The PDK used here is IHP SG13G2 with a modified .lib file: the timing, capacitance and power values were changed, while the .lef, .gds and wire RC files are unchanged. All results below are for the modified .lib, and differ from what the original PDK gives.

### src/rtl/multicycle_ctrl.sv
// multicycle_ctrl: control FSM for the multicycle processor datapath.
// Steps each instruction through fetch, decode, execute, memory and writeback.
// It drives the memory handshake, the datapath mux selects, the write enables and the
// immediate-extend selector.
// Ports:
//   clk, rst          rising-edge clock; synchronous active-high reset
//   op, is_load       instruction class (00 DP, 01 MEM, 10 BRANCH, 11 illegal) and L bit
//   cond_ex           condition check result, sampled in DECODE
//   mem_ready         memory completes the current request this cycle
//   mem_req/mem_write memory request and store qualifier
//   addr_src          memory address select (0 PC, 1 ALU result register)
//   ir_write/pc_write instruction-register and PC load enables; pc_src selects the PC source
//   imm_src           registered extend-unit selector (00 DP, 01 MEM, 10 BRANCH)
//   alu_src           ALU B operand select (0 register B, 1 immediate)
//   reg_write         register-file write enable; result_src selects the writeback source
//   fault             one-cycle pulse on an illegal op or a memory timeout
module multicycle_ctrl #(
  parameter int unsigned MEM_TIMEOUT = 16
) (
  input  logic       clk,
  input  logic       rst,
  input  logic [1:0] op,
  input  logic       is_load,
  input  logic       cond_ex,
  input  logic       mem_ready,
  output logic       mem_req,
  output logic       mem_write,
  output logic       addr_src,
  output logic       ir_write,
  output logic       pc_write,
  output logic       pc_src,
  output logic [1:0] imm_src,
  output logic       alu_src,
  output logic       reg_write,
  output logic       result_src,
  output logic       fault
);

  localparam int unsigned CNT_W = $clog2(MEM_TIMEOUT);
  localparam logic [CNT_W-1:0] CNT_LAST = CNT_W'(MEM_TIMEOUT - 1);

  localparam logic [2:0] S_FETCH    = 3'd0;
  localparam logic [2:0] S_DECODE   = 3'd1;
  localparam logic [2:0] S_EXEC_DP  = 3'd2;
  localparam logic [2:0] S_MEM_ADDR = 3'd3;
  localparam logic [2:0] S_MEM_ACC  = 3'd4;
  localparam logic [2:0] S_WB_ALU   = 3'd5;
  localparam logic [2:0] S_WB_MEM   = 3'd6;
  localparam logic [2:0] S_BRANCH   = 3'd7;

  logic [2:0]       state;
  logic [2:0]       state_next;
  logic [CNT_W-1:0] cnt;
  logic [1:0]       imm_q;
  logic             timeout;

  // State, wait counter and extend-selector registers
  always_ff @(posedge clk) begin
    if (rst) begin
      state <= S_FETCH;
      cnt   <= '0;
      imm_q <= 2'b00;
    end else begin
      state <= state_next;
      // Counting only while a request is stalled keeps the counter at zero on entry to
      // FETCH/MEM_ACC, since every path into those states leaves through a reset of cnt.
      if (mem_req && !mem_ready && !timeout) cnt <= cnt + CNT_W'(1);
      else                                   cnt <= '0;
      if (state == S_DECODE) imm_q <= (op == 2'b11) ? 2'b00 : op;
    end
  end

  // Next-state and output decode
  always_comb begin
    state_next = state;
    mem_req    = 1'b0;
    mem_write  = 1'b0;
    addr_src   = 1'b0;
    ir_write   = 1'b0;
    pc_write   = 1'b0;
    pc_src     = 1'b0;
    imm_src    = imm_q;
    alu_src    = 1'b0;
    reg_write  = 1'b0;
    result_src = 1'b0;
    fault      = 1'b0;
    timeout    = 1'b0;

    case (state)
      S_FETCH: begin
        mem_req = 1'b1;
        if (mem_ready) begin
          ir_write   = 1'b1;
          pc_write   = 1'b1;
          state_next = S_DECODE;
        end else if (cnt == CNT_LAST) begin
          timeout    = 1'b1;
          fault      = 1'b1;
          state_next = S_FETCH;
        end
      end
      S_DECODE: begin
        if (op == 2'b11) begin
          fault      = 1'b1;
          state_next = S_FETCH;
        end else if (!cond_ex) begin
          state_next = S_FETCH;
        end else begin
          case (op)
            2'b00:   state_next = S_EXEC_DP;
            2'b01:   state_next = S_MEM_ADDR;
            2'b10:   state_next = S_BRANCH;
            default: state_next = S_FETCH;
          endcase
        end
      end
      S_EXEC_DP: begin
        alu_src    = 1'b1;
        state_next = S_WB_ALU;
      end
      S_WB_ALU: begin
        reg_write  = 1'b1;
        state_next = S_FETCH;
      end
      S_MEM_ADDR: begin
        alu_src    = 1'b1;
        state_next = S_MEM_ACC;
      end
      S_MEM_ACC: begin
        mem_req   = 1'b1;
        addr_src  = 1'b1;
        mem_write = ~is_load;
        if (mem_ready) begin
          state_next = is_load ? S_WB_MEM : S_FETCH;
        end else if (cnt == CNT_LAST) begin
          timeout    = 1'b1;
          fault      = 1'b1;
          state_next = S_FETCH;
        end
      end
      S_WB_MEM: begin
        reg_write  = 1'b1;
        result_src = 1'b1;
        state_next = S_FETCH;
      end
      S_BRANCH: begin
        alu_src    = 1'b1;
        pc_write   = 1'b1;
        pc_src     = 1'b1;
        state_next = S_FETCH;
      end
      default: state_next = S_FETCH;
    endcase

    // Reset cycle: abandon any access and keep every output quiet
    if (rst) begin
      state_next = S_FETCH;
      mem_req    = 1'b0;
      mem_write  = 1'b0;
      addr_src   = 1'b0;
      ir_write   = 1'b0;
      pc_write   = 1'b0;
      pc_src     = 1'b0;
      imm_src    = 2'b00;
      alu_src    = 1'b0;
      reg_write  = 1'b0;
      result_src = 1'b0;
      fault      = 1'b0;
      timeout    = 1'b0;
    end
  end

endmodule

### config.mk
export PLATFORM = ihp-sg13g2
export DESIGN_NAME = multicycle_ctrl
export DESIGN_NICKNAME = d
export VERILOG_FILES = /design/src/rtl/multicycle_ctrl.sv
export SDC_FILE = /design/constraint.sdc
export NUM_CORES = 1
export LEC_CHECK = 0
export BUFFER_PORTS_ARGS = -buffer_cell sg13g2_buf_2
export CORE_AREA = 22 22 85 88
export DETAILED_ROUTE_END_ITERATION = 16
export DIE_AREA = 0 0 107 110
export LIB_FILES = /design/modified/sg13g2_stdcell_typ_1p20V_25C.lib
export PLACE_DENSITY_LB_ADDON = 0.12
export SLEW_MARGIN = 5
export SYNTH_ARGS = -nofsm -noshare
export SYNTH_HDL_FRONTEND = slang
export SYNTH_SLANG_ARGS = --single-unit
### constraint.sdc
create_clock -name clk -period 2.2 [get_ports clk]
set_clock_uncertainty 0.2 [all_clocks]
set_input_delay 0.11 -clock clk [delete_from_list [all_inputs] [get_ports clk]]
set_output_delay 0.11 -clock clk [all_outputs]
set_load 0.02 [all_outputs]
### ihp-sg13g2_excerpts/config.mk
# From ihp-sg13g2/config.mk (excerpt)
# A value set with ?= is a default, which the design's own settings replace.
export DONT_USE_CELLS += \
sg13g2_lgcp_1 \
sg13g2_sighold \
sg13g2_slgcp_1 \
sg13g2_dfrbp_2
export IO_PLACER_V ?= Metal2
export IO_PLACER_H ?= Metal3
export MIN_ROUTING_LAYER    ?= Metal2
export MAX_ROUTING_LAYER    ?= Metal5
### ihp-sg13g2_excerpts/tech.lef
# From ihp-sg13g2/lef/sg13g2_tech.lef (excerpt)
LAYER Metal2
  TYPE ROUTING ;
  DIRECTION VERTICAL ;
  PITCH 0.48 ;
  WIDTH 0.20 ;
END Metal2
LAYER Metal3
  TYPE ROUTING ;
  DIRECTION HORIZONTAL ;
  PITCH 0.42 ;
  WIDTH 0.20 ;
END Metal3
LAYER Metal4
  TYPE ROUTING ;
  DIRECTION VERTICAL ;
  PITCH 0.48 ;
  WIDTH 0.20 ;
END Metal4
LAYER Metal5
  TYPE ROUTING ;
  DIRECTION HORIZONTAL ;
  PITCH 0.42 ;
  WIDTH 0.20 ;
END Metal5
# From ihp-sg13g2/lef/sg13g2_stdcell.lef (excerpt)
SITE CoreSite
  CLASS CORE ;
  SIZE 0.48 BY 3.78 ;
END CoreSite
### ihp-sg13g2_excerpts/setRC.tcl
# From ihp-sg13g2/setRC.tcl (excerpt)
# Resistance in kohm and capacitance in pF, per um of wire. Final timing uses extracted values instead.
set_layer_rc -layer Metal2 -resistance 2.53519E-03 -capacitance 1.69121E-04
set_layer_rc -layer Metal3 -resistance 1.54329E-03 -capacitance 1.82832E-04
set_layer_rc -layer Metal4 -resistance 6.31424E-04 -capacitance 1.66454E-04
set_layer_rc -layer Metal5 -resistance 6.84051E-04 -capacitance 8.57431E-05
set_wire_rc -signal -resistance 2.07259E-03 -capacitance 1.73072E-04
set_wire_rc -clock -resistance 2.48603E-03 -capacitance 1.44812E-04
### ihp-sg13g2_excerpts/modified/cells.lib
/* modified .lib: these are not the original PDK's values */
/* Excerpt of the modified library that the flow read. Cells: for some kinds of gate, the type with
   the most total area after synthesis of the first run. It also covers part of the worst setup path
   after synthesis of the first run. Some of that path's arcs have their delay table, with only the
   index points near the path's slews and loads. The other tables are samples, cut to their first
   index points. Everything else is left out. */
/* /design/modified/sg13g2_stdcell_typ_1p20V_25C.lib (modified) */
library (sg13g2_stdcell_typ_1p20V_25C) {
  delay_model : table_lookup;
  capacitive_load_unit (1,pf);
  leakage_power_unit : "1pW";
  time_unit : "1ns";
  voltage_unit : "1V";
  input_threshold_pct_fall : 50;
  input_threshold_pct_rise : 50;
  nom_voltage : 1.2;
  output_threshold_pct_fall : 50;
  output_threshold_pct_rise : 50;
  slew_lower_threshold_pct_fall : 20;
  slew_lower_threshold_pct_rise : 20;
  slew_upper_threshold_pct_fall : 80;
  slew_upper_threshold_pct_rise : 80;
  power_lut_template (POWER_7x7ds1) {
    variable_1 : input_transition_time;
    variable_2 : total_output_net_capacitance;
  }
  lu_table_template (TIMING_DELAY_7x7ds1) {
    variable_1 : input_net_transition;
    variable_2 : total_output_net_capacitance;
  }
  power_lut_template (passive_POWER_7x1ds1) {
    variable_1 : input_transition_time;
  }
  cell (sg13g2_a21oi_1) {
    area : 9.072;
    cell_leakage_power : 160.268;
    pin (Y) {
      direction : "output";
      function : "!((A1*A2)+B1)";
      timing () {
        related_pin : "A1";
        timing_sense : negative_unate;
        timing_type : combinational;
        cell_rise (TIMING_DELAY_7x7ds1) {
          index_1 ("0.0186, 0.0966, 0.174");
          index_2 ("0.001, 0.0234");
          values ( \
            "0.0464411, 0.176916", \
            "0.0719213, 0.20905", \
            "0.0858692, 0.236067" \
          );
        }
      }
      internal_power () {
        related_pin : "B1";
        rise_power (POWER_7x7ds1) {
          index_1 ("0.0186, 0.0966, 0.174");
          index_2 ("0.001, 0.0234");
          values ( \
            "0.00182997, 0.00219508", \
            "0.00178146, 0.00199201", \
            "0.00190712, 0.00192954" \
          );
        }
      }
    }
    pin (A1) {
      direction : "input";
      capacitance : 0.00328517;
      rise_capacitance : 0.00325465;
      fall_capacitance : 0.00331569;
    }
    pin (A2) {
      direction : "input";
      capacitance : 0.00332394;
      rise_capacitance : 0.00337444;
      fall_capacitance : 0.00327344;
    }
    pin (B1) {
      direction : "input";
      capacitance : 0.00313734;
      rise_capacitance : 0.00321419;
      fall_capacitance : 0.00306049;
    }
  }
  cell (sg13g2_and2_1) {
    area : 9.072;
    cell_leakage_power : 261.459;
    pin (X) {
      direction : "output";
      function : "(A*B)";
      timing () {
        related_pin : "B";
        timing_sense : positive_unate;
        timing_type : combinational;
        cell_rise (TIMING_DELAY_7x7ds1) {
          index_1 ("0.0966, 0.174, 0.3294");
          index_2 ("0.001, 0.0234, 0.039");
          values ( \
            "0.138424, 0.233123, 0.292482", \
            "0.16709, 0.263418, 0.322854", \
            "0.208439, 0.3082, 0.36753" \
          );
        }
      }
    }
    pin (A) {
      direction : "input";
      capacitance : 0.00226288;
      rise_capacitance : 0.00226449;
      fall_capacitance : 0.00226126;
    }
    pin (B) {
      direction : "input";
      capacitance : 0.00225715;
      rise_capacitance : 0.00230465;
      fall_capacitance : 0.00220964;
    }
  }
  cell (sg13g2_buf_16) {
    area : 45.36;
    pin (X) {
      direction : "output";
      function : "A";
      timing () {
        related_pin : "A";
        timing_sense : positive_unate;
        timing_type : combinational;
        cell_fall (TIMING_DELAY_7x7ds1) {
          index_1 ("0.0186, 0.0966, 0.174");
          index_2 ("0.001, 0.3744");
          values ( \
            "0.0669103, 0.137334", \
            "0.106166, 0.177961", \
            "0.132231, 0.20619" \
          );
        }
      }
    }
    pin (A) {
      direction : "input";
      capacitance : 0.0151744;
      rise_capacitance : 0.0154289;
      fall_capacitance : 0.01492;
    }
  }
  cell (sg13g2_buf_8) {
    area : 23.5872;
    cell_leakage_power : 1080.6;
    pin (X) {
      direction : "output";
      function : "A";
    }
    pin (A) {
      direction : "input";
      capacitance : 0.00762354;
      rise_capacitance : 0.00775088;
      fall_capacitance : 0.00749622;
    }
  }
  cell (sg13g2_dfrbpq_1) {
    area : 48.9888;
    cell_leakage_power : 1153.77;
    pin (Q) {
      direction : "output";
      function : "IQ";
      timing () {
        related_pin : "CLK";
        timing_sense : non_unate;
        timing_type : rising_edge;
        cell_fall (TIMING_DELAY_7x7ds1) {
          index_1 ("0.0186, 0.0966");
          index_2 ("0.001, 0.0234, 0.039");
          values ( \
            "0.146571, 0.198662, 0.231544", \
            "0.182299, 0.23451, 0.267523" \
          );
        }
      }
    }
    pin (CLK) {
      direction : "input";
      capacitance : 0.00293586;
      rise_capacitance : 0.00314751;
      fall_capacitance : 0.00268893;
      internal_power () {
        rise_power (passive_POWER_7x1ds1) {
          index_1 ("0.0186, 0.0966");
          values ( \
            "0.00751182, 0.00724914" \
          );
        }
      }
    }
    pin (D) {
      direction : "input";
      capacitance : 0.0015048;
      rise_capacitance : 0.0014941;
      fall_capacitance : 0.0015155;
    }
    pin (RESET_B) {
      direction : "input";
      capacitance : 0.00539186;
      rise_capacitance : 0.00540239;
      fall_capacitance : 0.00538308;
    }
    ff (IQ,IQN) {
      clear : "RESET_B'";
      clocked_on : "CLK";
      next_state : "D";
    }
  }
  cell (sg13g2_inv_1) {
    area : 5.4432;
    cell_leakage_power : 117.816;
    pin (Y) {
      direction : "output";
      function : "!(A)";
      timing () {
        related_pin : "A";
        timing_sense : negative_unate;
        timing_type : combinational;
        cell_rise (TIMING_DELAY_7x7ds1) {
          index_1 ("0.0186, 0.0966, 0.174");
          index_2 ("0.001, 0.0234");
          values ( \
            "0.0180969, 0.0747093", \
            "0.0350534, 0.112094", \
            "0.0435242, 0.141706" \
          );
        }
      }
    }
    pin (A) {
      direction : "input";
      capacitance : 0.00286745;
      rise_capacitance : 0.0029192;
      fall_capacitance : 0.00281571;
    }
  }
  cell (sg13g2_nand3_1) {
    area : 9.072;
    cell_leakage_power : 180.473;
    pin (Y) {
      direction : "output";
      function : "!(A*B*C)";
      timing () {
        related_pin : "A";
        timing_sense : negative_unate;
        timing_type : combinational;
        cell_rise (TIMING_DELAY_7x7ds1) {
          index_1 ("0.0186, 0.0966, 0.174");
          index_2 ("0.001, 0.0234, 0.039");
          values ( \
            "0.022032, 0.076873, 0.114058", \
            "0.042393, 0.113836, 0.152217", \
            "0.0524965, 0.14321, 0.186014" \
          );
        }
      }
      internal_power () {
        related_pin : "C";
        rise_power (POWER_7x7ds1) {
          index_1 ("0.0186, 0.0966");
          index_2 ("0.001, 0.0234, 0.039");
          values ( \
            "0.00183941, 0.00184873, 0.00181775", \
            "0.00167336, 0.00176529, 0.00176075" \
          );
        }
      }
    }
    pin (A) {
      direction : "input";
      capacitance : 0.0025342;
      rise_capacitance : 0.00256585;
      fall_capacitance : 0.00250254;
    }
    pin (B) {
      direction : "input";
      capacitance : 0.00264835;
      rise_capacitance : 0.00274112;
      fall_capacitance : 0.00255558;
    }
    pin (C) {
      direction : "input";
      capacitance : 0.00262167;
      rise_capacitance : 0.00272822;
      fall_capacitance : 0.00251512;
    }
  }
  cell (sg13g2_nor2_1) {
    area : 7.2576;
    cell_leakage_power : 100.337;
    pin (Y) {
      direction : "output";
      function : "!(A+B)";
    }
    pin (A) {
      direction : "input";
      capacitance : 0.00276702;
      rise_capacitance : 0.00274108;
      fall_capacitance : 0.00279295;
    }
    pin (B) {
      direction : "input";
      capacitance : 0.00265634;
      rise_capacitance : 0.00272342;
      fall_capacitance : 0.00258926;
    }
  }
  cell (sg13g2_nor2b_1) {
    area : 9.072;
    pin (Y) {
      direction : "output";
      function : "!(A+!B_N)";
      timing () {
        related_pin : "B_N";
        timing_sense : positive_unate;
        timing_type : combinational;
        cell_rise (TIMING_DELAY_7x7ds1) {
          index_1 ("0.0966, 0.174");
          index_2 ("0.001, 0.0234, 0.039");
          values ( \
            "0.0864518, 0.194328, 0.268186", \
            "0.104131, 0.212155, 0.285986" \
          );
        }
      }
    }
    pin (A) {
      direction : "input";
      capacitance : 0.00266037;
      rise_capacitance : 0.00272762;
      fall_capacitance : 0.00259312;
    }
    pin (B_N) {
      direction : "input";
      capacitance : 0.002062;
      rise_capacitance : 0.00208948;
      fall_capacitance : 0.00203452;
    }
  }
  cell (sg13g2_nor3_2) {
    area : 16.3296;
    pin (Y) {
      direction : "output";
      function : "!(A+B+C)";
      timing () {
        related_pin : "B";
        timing_sense : negative_unate;
        timing_type : combinational;
        cell_rise (TIMING_DELAY_7x7ds1) {
          index_1 ("0.0186, 0.0966");
          index_2 ("0.001, 0.0468");
          values ( \
            "0.053052, 0.220904", \
            "0.0731798, 0.24476" \
          );
        }
      }
    }
    pin (A) {
      direction : "input";
      capacitance : 0.00524132;
      rise_capacitance : 0.00518146;
      fall_capacitance : 0.00530118;
    }
    pin (B) {
      direction : "input";
      capacitance : 0.00523414;
      rise_capacitance : 0.00523264;
      fall_capacitance : 0.00523563;
    }
    pin (C) {
      direction : "input";
      capacitance : 0.00507038;
      rise_capacitance : 0.00522627;
      fall_capacitance : 0.00491449;
    }
  }
  cell (sg13g2_o21ai_1) {
    area : 9.072;
    cell_leakage_power : 176.03;
    pin (Y) {
      direction : "output";
      function : "!((A1+A2)*B1)";
      timing () {
        related_pin : "A1";
        timing_sense : negative_unate;
        timing_type : combinational;
        cell_rise (TIMING_DELAY_7x7ds1) {
          index_1 ("0.0186, 0.0966");
          index_2 ("0.001, 0.0234, 0.039");
          values ( \
            "0.100262, 0.33544, 0.496476", \
            "0.143022, 0.384048, 0.545508" \
          );
        }
      }
    }
    pin (A1) {
      direction : "input";
      capacitance : 0.00279839;
      rise_capacitance : 0.00287527;
      fall_capacitance : 0.0027215;
    }
    pin (A2) {
      direction : "input";
      capacitance : 0.0027727;
      rise_capacitance : 0.00292786;
      fall_capacitance : 0.00261754;
    }
    pin (B1) {
      direction : "input";
      capacitance : 0.00266399;
      rise_capacitance : 0.00273868;
      fall_capacitance : 0.0025893;
    }
  }
  cell (sg13g2_or2_1) {
    area : 9.072;
    cell_leakage_power : 272.301;
    pin (X) {
      direction : "output";
      function : "(A+B)";
      timing () {
        related_pin : "A";
        timing_sense : positive_unate;
        timing_type : combinational;
        cell_rise (TIMING_DELAY_7x7ds1) {
          index_1 ("0.0186, 0.0966, 0.174");
          index_2 ("0.001, 0.0234, 0.039");
          values ( \
            "0.0501664, 0.108883, 0.147539", \
            "0.0832421, 0.142425, 0.181127", \
            "0.104572, 0.164529, 0.203195" \
          );
        }
      }
    }
    pin (A) {
      direction : "input";
      capacitance : 0.00271563;
      rise_capacitance : 0.00270523;
      fall_capacitance : 0.00272601;
    }
    pin (B) {
      direction : "input";
      capacitance : 0.00252683;
      rise_capacitance : 0.00258386;
      fall_capacitance : 0.0024698;
    }
  }
  cell (sg13g2_tiehi) {
    area : 7.2576;
    cell_leakage_power : 73.7439;
    pin (L_HI) {
      direction : "output";
      function : "1";
    }
  }
  cell (sg13g2_xor2_1) {
    area : 14.5152;
    cell_leakage_power : 378.875;
    pin (X) {
      direction : "output";
      function : "(A^B)";
      timing () {
        related_pin : "A";
        timing_sense : non_unate;
        timing_type : combinational;
        cell_rise (TIMING_DELAY_7x7ds1) {
          index_1 ("0.0186, 0.0966, 0.174");
          index_2 ("0.001, 0.0234, 0.039");
          values ( \
            "0.0563772, 0.18304, 0.269792", \
            "0.083846, 0.214816, 0.30185", \
            "0.100656, 0.241565, 0.329327" \
          );
        }
      }
    }
    pin (A) {
      direction : "input";
      capacitance : 0.00574527;
      rise_capacitance : 0.00581365;
      fall_capacitance : 0.00567688;
    }
    pin (B) {
      direction : "input";
      capacitance : 0.00513561;
      rise_capacitance : 0.00521677;
      fall_capacitance : 0.00505445;
    }
  }
}
The following results are with the modified .lib, not the original.
======== The excerpt's cells in the synthesized netlist of the first run ========
instances and area
  cell type                     number  total area (um2)
  dfrbpq_1                      9       440.9
  a21oi_1                       8       72.6
  nand3_1                       7       63.5
  nor2_1                        8       58.1
  nor2b_1                       6       54.4
  buf_8                         2       47.2
  buf_16                        1       45.4
  xor2_1                        3       43.5
  o21ai_1                       3       27.2
  and2_1                        2       18.1
  or2_1                         2       18.1
  inv_1                         3       16.3
  nor3_2                        1       16.3
  tiehi                         1       7.3
  types not in the excerpt (7)  18      176.0
  total                         74      1,105.0

======== Slew, load and delay along the worst setup path after synthesis of the first run ========
OpenSTA, ideal clock, no wires.
launch
  path type ............................... reg2out
  clock arrival at the launching flip-flop .. 0.0000 ns
arcs
  cell type  arc     edges       input slew (ns)  fanout  load capacitance (pF)  cell delay (ns)
  dfrbpq_1   CLK->Q  rise->fall  0.0000           2       0.0175                 0.1764
  buf_16     A->X    fall->fall  0.0587           10      0.0320                 0.0930
  nor3_2     B->Y    fall->rise  0.0247           4       0.0274                 0.1514
  and2_1     B->X    rise->rise  0.1676           2       0.0221                 0.2553
  nor2b_1    B_N->Y  rise->rise  0.1379           1       0.0200                 0.1874
at the end point
  arrival ................................. 0.8636 ns
  data required time ...................... 1.8900 ns
  setup slack ............................. 1.0264 ns

The following results are with the modified .lib, not the original.
==> results.toml, run 1 <==
[global_routing]
antenna_found_initial = 0
grt_use_metal4_pct = 0
grt_pass1_wl_mm = 3.64
overflow = 0
grt_use_metal3_pct = 4.43
grt_util_metal2_pct = 7.43
grt_pass1_vias = 582
grt-busiest-layer = "Metal2"
track_usage_pct = 2.88
grt_max_degree = 9

[timing]
max_slew.worst_pin.slew_ns = 0.179
hold_slack_ns = 0.00178
post-route-period-util_pct = 66.3
slew_headroom_pct = 92.9
slew_viol_final = 0
fin_crit_ns = 1.46
fin_setup_tns_ns = 0
drv_fanout = 0
hold_violations = 0
timing.fmax_ghz = 0.686
setup-violations-final = 0
rsz0062_at_grt = "false"

[setup_path]
startpoint_type = "register"
rrSetupSlack_ns = 0.74
setup.worst_path.end_class = "register"
arrival_ns = 1.31
critPathKind = "reg2reg"
path_max_fanout = 8
worst_ep_required_time_ns = 2.05

[final_layout]
nets = 118
syn_to_final_growth_pct = 25.5
stdcell_area_um2 = 1390
diodes = 0
final_common_cell = "buf_2"
final_core_util_pct = 34.3
drive_gt1_share_pct = 20.0
final_cell_mix = "buf_2, dfrbpq_1, tiehi"

[place]
hpwl_mm = 1.84
placed_cell_area_um2 = 1260
place.port_buffers = 18
gp_congestion = 0.476

[synth]
avgSynthCellArea_um2 = 14.9
synthesis.area_um2 = 1100
yosysWarnings = 1
synth_flop_cell = "dfrbpq_1"
synthCells = 74
synth_area_leaders = "dfrbpq_1, a21oi_1, nand3_1"
ys_seq_area_share_pct = 39.9
ys_ff_latch = 9
synth_top_area_cell = "dfrbpq_1"
synth.distinct_cells = 21
synth_top_area_share_pct = 39.9

[status]
outcome = "completed"

[clock_tree]
cts_sinks = 9
cts_tree = "done"
ctsResizeCount = 0
cts_setup_buffers = 0
cts_max_level = 1
clk_path_buf_depth = 2
cts_buffers = 3
cts_root_buffer = "buf_2"
clk_latency_ns = 0.17
postCtsHoldBufs = 6
clk_pin_slew_worst_paths_ns = 0.07

[die]
start_util_pct = 27.3
n_tap_cell = 0
ios = 19
rows = 17
die_h_um = 110
fp.dieW_um = 107
die-area_um2 = 11800
floorplan.core_area_um2 = 4040

[power_and_ir_drop]
p_total_mw = 0.275
switchingPower_mw = 0.0682
leakage_nw = 223
pwr-share-comb_pct = 17.4
vdd_drop_max_v = 0.00106
switching_share_pct = 24.8
powerDensity_nw_per_um2 = 198
power.internal_mw = 0.206
clkPwrFrac_pct = 25.2
sequentialPowerShare_pct = 57.4

[drt]
wl_per_cell_um = 21.1
totalWireLength_mm = 2.32
ant_nets = 0
routed_via_density = 5.03
drt_pass1_iterations = 4
routed-via-count = 553
drtIter0Drc = 46
drc_errors = 0

[min_path]
holdCritPathClass = "in2reg"

[job]
drv_cap = 0
area by class of cell:
| type | instances | area [um2] |
|---|---|---|
| clock buffer | 3 | 27.2 |
| clock inverter | 1 | 5.44 |
| fill | 288 | 2650 |
| inverter | 3 | 16.3 |
| multi-input combinational | 58 | 548 |
| sequential | 9 | 441 |
| tie | 9 | 65.3 |
| timing repair buffer | 27 | 283 |
power groups by stage:
stage	Clock (mW)	Combinational (mW)	Sequential, mW
finish	0.0692	0.0478	0.158
global route	0.0772	0.0533	0.158
CTS	0.0723	0.0483	0.158
detailed placement	0	0.0424	0.161
global placement	0	0.0424	0.161
floorplan	0	0.0331	0.160
registers in the layout, indices dropped and copies added, names as in the netlist:
register and count:
cnt 4, imm_q 2, state 3
critical path, cell delays in order, from the launching register on:
cell           delay (ns)
dfrbpq_1             0.20
buf_1                0.17
nand2b_1             0.14
nor2_1               0.06
nand3_1              0.07
dlygate4sd3_1        0.42
a21oi_1              0.08
synth_stat cells, drive strengths merged (3+ instances only):
library cell	instances
dfrbpq	9
a21oi	8
nor2	8
nand3	7
nor2b	6
nand2	5
nand2b	5
nor3	4
buf	3
inv	3
o21ai	3
xor2	3
final timing paths:
check,end,cells past startpoint,start
worst max-delay path,state[1]$_SDFF_PP0_,6,state[0]$_SDFF_PP0_
worst min register to register,cnt[0]$_SDFF_PP0_,1,cnt[0]$_SDFF_PP0_
worst max register to register,state[1]$_SDFF_PP0_,6,state[0]$_SDFF_PP0_
worst min-delay path,cnt[0]$_SDFF_PP0_,3,mem_ready
per-stage QoR:
step / cells / setup WS, ns
global placement: 100 / 1.04
CTS: 110 / 0.725
detailed placement: 100 / 1.03
floorplan: 82 / 1.03
finish: 110 / 0.742
global route: 110 / 0.602
kinds of logic (layout without fill, tap and decap cells):
kind of cell / after synthesis / after routing / share of synthesized area (%)
AOI/OAI and AO/OA: 11 / 11 / 9.03
xor gates and xnor gates: 5 / 5 / 6.57
and+or+nand+nor: 42 / 42 / 34.0
buffers and inverters: 6 / 34 / 9.85
other: 1 / 9 / 0.657
DFF: 9 / 9 / 39.9
routing by layer:
layer,vias up,routed length [um]
Metal5,-,0
Metal4,0,7
Metal3,4,1090
Metal2,234,1220
Metal1,315,-
Note: power is estimated with default switching activity, not from simulation.
==> inputs of run 2 (changes only) <==
--- a/config.mk
+++ b/config.mk
@@ -5,6 +5,7 @@
 export SDC_FILE = /design/constraint.sdc
 export NUM_CORES = 1
 export LEC_CHECK = 0
+export ABC_AREA = 1
 export BUFFER_PORTS_ARGS = -buffer_cell sg13g2_buf_2
 export CORE_AREA = 22 22 85 88
 export DETAILED_ROUTE_END_ITERATION = 16
==> constraint.sdc (replaced) <==
create_clock -name clk -period 1.2 [get_ports clk]
set_clock_uncertainty 0.2 [all_clocks]
set_input_delay 0.06 -clock clk [delete_from_list [all_inputs] [get_ports clk]]
set_output_delay 0.06 -clock clk [all_outputs]
set_load 0.02 [all_outputs]
The following results are with the modified .lib, not the original.
==> run 2 against run 1 <==
Against the previous run: highest routed layer unchanged; largest cell class unchanged; register-to-register slack got worse by 0.51 ns; clock-buffer cell count unchanged; critical endpoint is now fault; non-clock buffer count is 2 higher.
==> results.toml, run 2 <==
[synth]
synth.distinct_cells = 17
synth_flop_cell = "dfrbpq_1"
synth_top_area_cell = "dfrbpq_1"
yosysMostFrequentCell = "nor2_1"
yosysWarnings = 1
synthCells = 81
avgSynthCellArea_um2 = 12.6
ys_seq_area_share_pct = 43.3
synth_top_area_share_pct = 43.3
synth_area_leaders = "dfrbpq_1, nor2_1, nor3_1"
synthesis.area_um2 = 1020
ys_ff_latch = 9
ys_top_cells_by_count = "nor2_1, inv_1, dfrbpq_1"

[drt]
routed_via_density = 4.75
routed-via-count = 579
wl_per_cell_um = 18.2
ant_nets = 0
drt_pass1_iterations = 4
drtIter0Drc = 16
wl_metal3_um = 914
wl_metal2_mm = 1.30
totalWireLength_mm = 2.22
top_layer_used = "Metal4"
drc_errors = 0
dr_wl_metal4_um = 10

[setup_path]
r2r-start = "state[1]$_SDFF_PP0_"
r2r-end = "state[2]$_SDFF_PP0_"
reg2regPathDepth = 5
rrSetupSlack_ns = 0.23
setup.worst_path.end_class = "output pin"
path_max_fanout = 3
startpoint = "mem_ready"
arrival_ns = 0.89
startpoint_type = "primary input"
critPathKind = "in2out"
worst_ep_required_time_ns = 0.94

[die]
ios = 19
floorplan.core_area_um2 = 4040
die-area_um2 = 11800
die_h_um = 110
n_tap_cell = 0
start_util_pct = 25.2
fp.dieW_um = 107
rows = 17

[min_path]
hold_end = "cnt[1]$_SDFF_PP0_"
min_path_cells = 6
hold_start = "rst"
holdCritPathClass = "in2reg"

[clock_tree]
cts_max_level = 1
clk_latency_ns = 0.17
cts_tree = "done"
clk_pin_slew_worst_paths_ns = 0.06
cts_sinks = 9
cts_root_buffer = "buf_2"
clk_path_buf_depth = 2
cts_buffers = 3

[job]
drv_cap = 0

[final_layout]
register_area_um2 = 443
diodes = 0
largest_register = "cnt"
syn_to_final_growth_pct = 39.9
final_common_cell = "buf_2"
drive_gt1_share_pct = 22.1
reg_top3 = "cnt: 4 flops, state: 3 flops, imm_q: 2 flops"
final_cell_mix = "buf_2, nor2_1, inv_1"
nFillCells = 287
nets = 130
multi_input_area_um2 = 499
largest_register_ff_count = 4

[place]
pre_cts_ws_ns = 0.215
place.port_buffers = 18
gp_congestion = 0.486
hpwl_mm = 1.77

[timing]
max_slew.worst_pin.slew_ns = 0.126
timing.fmax_ghz = 0.866
post-route-period-util_pct = 96.2
fin_crit_ns = 1.15
setup_slack_ns = 0.0457
setup-violations-final = 0
drv_fanout = 0
fin_setup_tns_ns = 0
slew_viol_final = 0
slew_headroom_pct = 95.0
hold_violations = 0

[global_routing]
track_usage_pct = 2.75
grt_pass1_vias = 595
grt_pass1_wl_mm = 3.43
overflow = 0
grt_max_degree = 7
antenna_found_initial = 0

[power_and_ir_drop]
powerDensity_nw_per_um2 = 363
vdd_drop_max_v = 0.000878
leakage_nw = 220

[status]
outcome = "completed"
## run 2: cell types whose count changed in the layout (fill, tap and decap cells not counted), sizes merged, moves of 2 or more
cell and delta:
nor2 +11, inv +11, xor2 -2, nand3 -2, or2 -2, and2 -2
nor3 +5, o21ai -3, nor2b -2, xnor2 -2, a21oi -2, nand2 +4
nand2b -3
## run 2: where the power goes
| group | switching, mW | internal, mW |
|---|---|---|
| Sequential | 0.00776 | 0.285 |
| Combinational | 0.0524 | 0.0452 |
| Clock | 0.0710 | 0.0554 |
## run 2: how the worst max path moves through the flow
stage	end	slack, ns
3_3_place_gp	fault	0.20
3_5_place_dp	fault	0.22
2_1_floorplan	cnt[3]$_SDFF_PP0_	0.32
5_1_grt	fault	-0.02
6_report	fault	0.05
4_1_cts	fault	0.007
## run 2: final cells by class
type	instances	area share, %
tie cells	9	4.59
multi-input cells	57	35.0
repair buffers	29	21.5
clock buffers	3	1.91
clock inverters	1	0.382
inverters	14	5.48
flip-flops and latches	9	31.1
## run 2: worst max-delay path, stage by stage
cell	delay (ns)
buf_2	0.07
dlygate4sd3_1	0.42
nor3_2	0.11
a21oi_1	0.08
nor2_1	0.05
buf_2	0.11
## run 2: cell families (layout without fill, tap and decap cells)
family	after synthesis	in the layout	share of synthesized area [%]
AOI/OAI and AO/OA	6	6	5.35
xor gates and xnor gates	1	1	1.43
buffers and inverters	14	47	7.66
DFF	9	9	43.3
other	1	9	0.713
and+or+nand+nor	50	50	41.5
## run 2: per-stage QoR
stage	total power, mW	instances	util [%]	instance area (um2)	hold WS (ns)
after floorplan	0.343	89	-	1080	-0.0900
after global placement	0.376	107	30.7	1240	0.0520
after detailed placement	0.376	107	30.7	1240	0.0486
after CTS	0.516	117	33.9	1370	-0.0106
after global routing	0.549	122	35.2	1420	0.0346
final	0.517	122	35.2	1420	0.0225
## run 2: routing by layer
| metal | global-route usage [%] | vias to the layer above |
|---|---|---|
| Metal1 | - | 334 |
| Metal2 | 6.86 | 242 |
| Metal3 | 4.39 | 3 |
| Metal4 | 0 | 0 |
| Metal5 | 0 | - |
## run 2: repair_timing
item | CTS | global route
setup buffers | 0 | 4
hold endpoints to repair | 9 | 1
hold buffers | 6 | 1
endpoints found under the setup margin | 0 | 1
resized for setup | 0 | 2
==> inputs of run 3 (changes only) <==
==> constraint.sdc (replaced) <==
create_clock -name clk -period 1.2 [get_ports clk]
set_clock_uncertainty 0.2 [all_clocks]
set_input_delay 0.12 -clock clk [delete_from_list [all_inputs] [get_ports clk]]
set_output_delay 0.12 -clock clk [all_outputs]
set_load 0.02 [all_outputs]
The following results are with the modified .lib, not the original.
==> run 3 against run 2 <==
Against the previous run: the flow now finishes with violations (negative hold slack); maximum frequency rose by 1.6%; hold slack got worse by 0.024 ns; combinational power fell by 12%; clock-buffer cell count did not move; non-clock buffer count fell by 5; die area did not move; cell count fell by 4.1%; global-route usage barely moved; critical path type is now reg2out.
==> results.toml, run 3 (synthesis results as in run 2) <==
[drt]
routed_via_density = 4.90
dr_wl_metal4_um = 0
drtIter0Drc = 21
ant_nets = 0
wl_metal3_um = 902
drc_errors = 0
wl_per_cell_um = 18.2
routed-via-count = 573
totalWireLength_mm = 2.13
drt_pass1_iterations = 2
wl_metal2_mm = 1.23

[clock_tree]
cts_tree = "done"
clk_path_buf_depth = 2
cts_buffers = 3
cts_max_level = 1
cts_root_buffer = "buf_2"
clk_pin_slew_worst_paths_ns = 0.06
clk_latency_ns = 0.17
cts_sinks = 9

[power_and_ir_drop]
vdd_drop_max_v = 0.00502
powerDensity_nw_per_um2 = 371
leakage_nw = 223
p_total_mw = 0.503

[die]
die-area_um2 = 11800
die_h_um = 110
rows = 17
fp.dieW_um = 107
floorplan.core_area_um2 = 4040
n_tap_cell = 0
ios = 19
start_util_pct = 25.2

[global_routing]
overflow = 0
grt_max_degree = 8
track_usage_pct = 2.72
grt_pass1_wl_mm = 3.51
antenna_found_initial = 0
grt_pass1_vias = 607

[final_layout]
stdcell_area_um2 = 1360
nets = 125
largest_register = "cnt"
largest_register_ff_count = 4
final_common_cell = "buf_2"
drive_gt1_share_pct = 24.8
reg_top3 = "cnt: 4 flops, state: 3 flops, imm_q: 2 flops"
final_cell_mix = "buf_2, nor2_1, inv_1"
diodes = 0
stdcell_count = 117
syn_to_final_growth_pct = 33.2

[place]
placedCellCount = 107
hpwl_mm = 1.74
place.port_buffers = 18
gp_congestion = 0.486
placed_cell_area_um2 = 1240

[setup_path]
crit_chain = "nand3_1, nor3_2, a21oi_1, nor2_1, buf_2"
startpoint = "cnt[0]$_SDFF_PP0_"
path_buf_inv = 1
path_delay_family = "simple AND/OR/NAND/NOR gates"
arrival_ns = 0.82
cp_slowest_cell = "dfrbpq_1"
setup.worst_path.end_class = "output pin"
r2r-start = "state[0]$_SDFF_PP0_"
path_max_fanout = 4
critPathKind = "reg2out"
startpoint_type = "register"
worst_ep_required_time_ns = 0.88
cp_slowest_stage_delay_ns = 0.20

[timing]
slew_viol_final = 0
slew_headroom_pct = 95.1
hold_violations = 2
hold_slack_ns = -0.00171
drv_fanout = 0
max_slew.worst_pin.slew_ns = 0.124
timing.fmax_ghz = 0.881
fin_crit_ns = 1.14
setup-violations-final = 0
post-route-period-util_pct = 94.6

[min_path]
hold_start = "mem_ready"
holdCritPathClass = "in2reg"

[job]
drv_cap = 0

[status]
outcome = "finished with violations"
violations = "negative hold slack"
[run 3: cell types whose count changed in the layout (fill, tap and decap cells not counted), sizes merged]
cell         previous run  this run
dlygate4sd3             7         3
buf                    25        24
[run 3: what timing repair did]
action,4_1_cts,5_1_grt
endpoints found under the setup margin,1,3
hold buffers,3,0
setup buffers,1,2
resized for setup,1,3
pin swaps,1,2
hold endpoints to repair,5,0
[run 3: path summary, 6_finish.rpt]
check | endpoint | slack [ns] | depth (start not counted)
min | cnt[2]$_SDFF_PP0_ | -0.002 | 3
max reg2reg | state[0]$_SDFF_PP0_ | 0.22 | 7
max | fault | 0.06 | 5
min reg2reg | cnt[0]$_SDFF_PP0_ | 0.07 | 1
[run 3: per-stage QoR]
step           setup TNS [ns]  utilization, %  setup slack, ns  hold WS [ns]
6_report                    0            33.5           0.0644      -0.00171
3_3_place_gp                0            30.7            0.149        0.0492
5_1_grt              -0.00323            33.5         -0.00323        0.0121
2_1_floorplan               0               -            0.292       -0.0300
3_5_place_dp                0            30.7            0.162        0.0495
4_1_cts                     0            33.0           0.0128       0.00367
[run 3: final cells by class]
cell class              count  area [um2]
flip-flops and latches      9         445
repair buffers             24         234
clock inverters             1        5.44
tie cells                   9        65.3
clock buffers               3        27.2
inverters                  14        79.8
multi-input cells          57         499
fillers                   293        2690
[run 3: worst min-delay path: stages]
cell and delay, ns:
buf_2 0.09, nand3b_1 0.10, nor2_1 0.03
[run 3: power breakdown]
group	total [mW]	switching [mW]	internal, mW
Sequential	0.293	0.00755	0.286
Clock	0.124	0.0682	0.0553
Combinational	0.0862	0.0501	0.0361
Total	0.503	0.126	0.377
[run 3: metal layers]
layer   vias to the layer above  GRT usage, %  share of wire [%]
Metal5                        -             0                  0
Metal1                      324             -                  -
Metal2                      249          6.70                 58
Metal3                        0          4.43                 42
Metal4                        0             0                  0
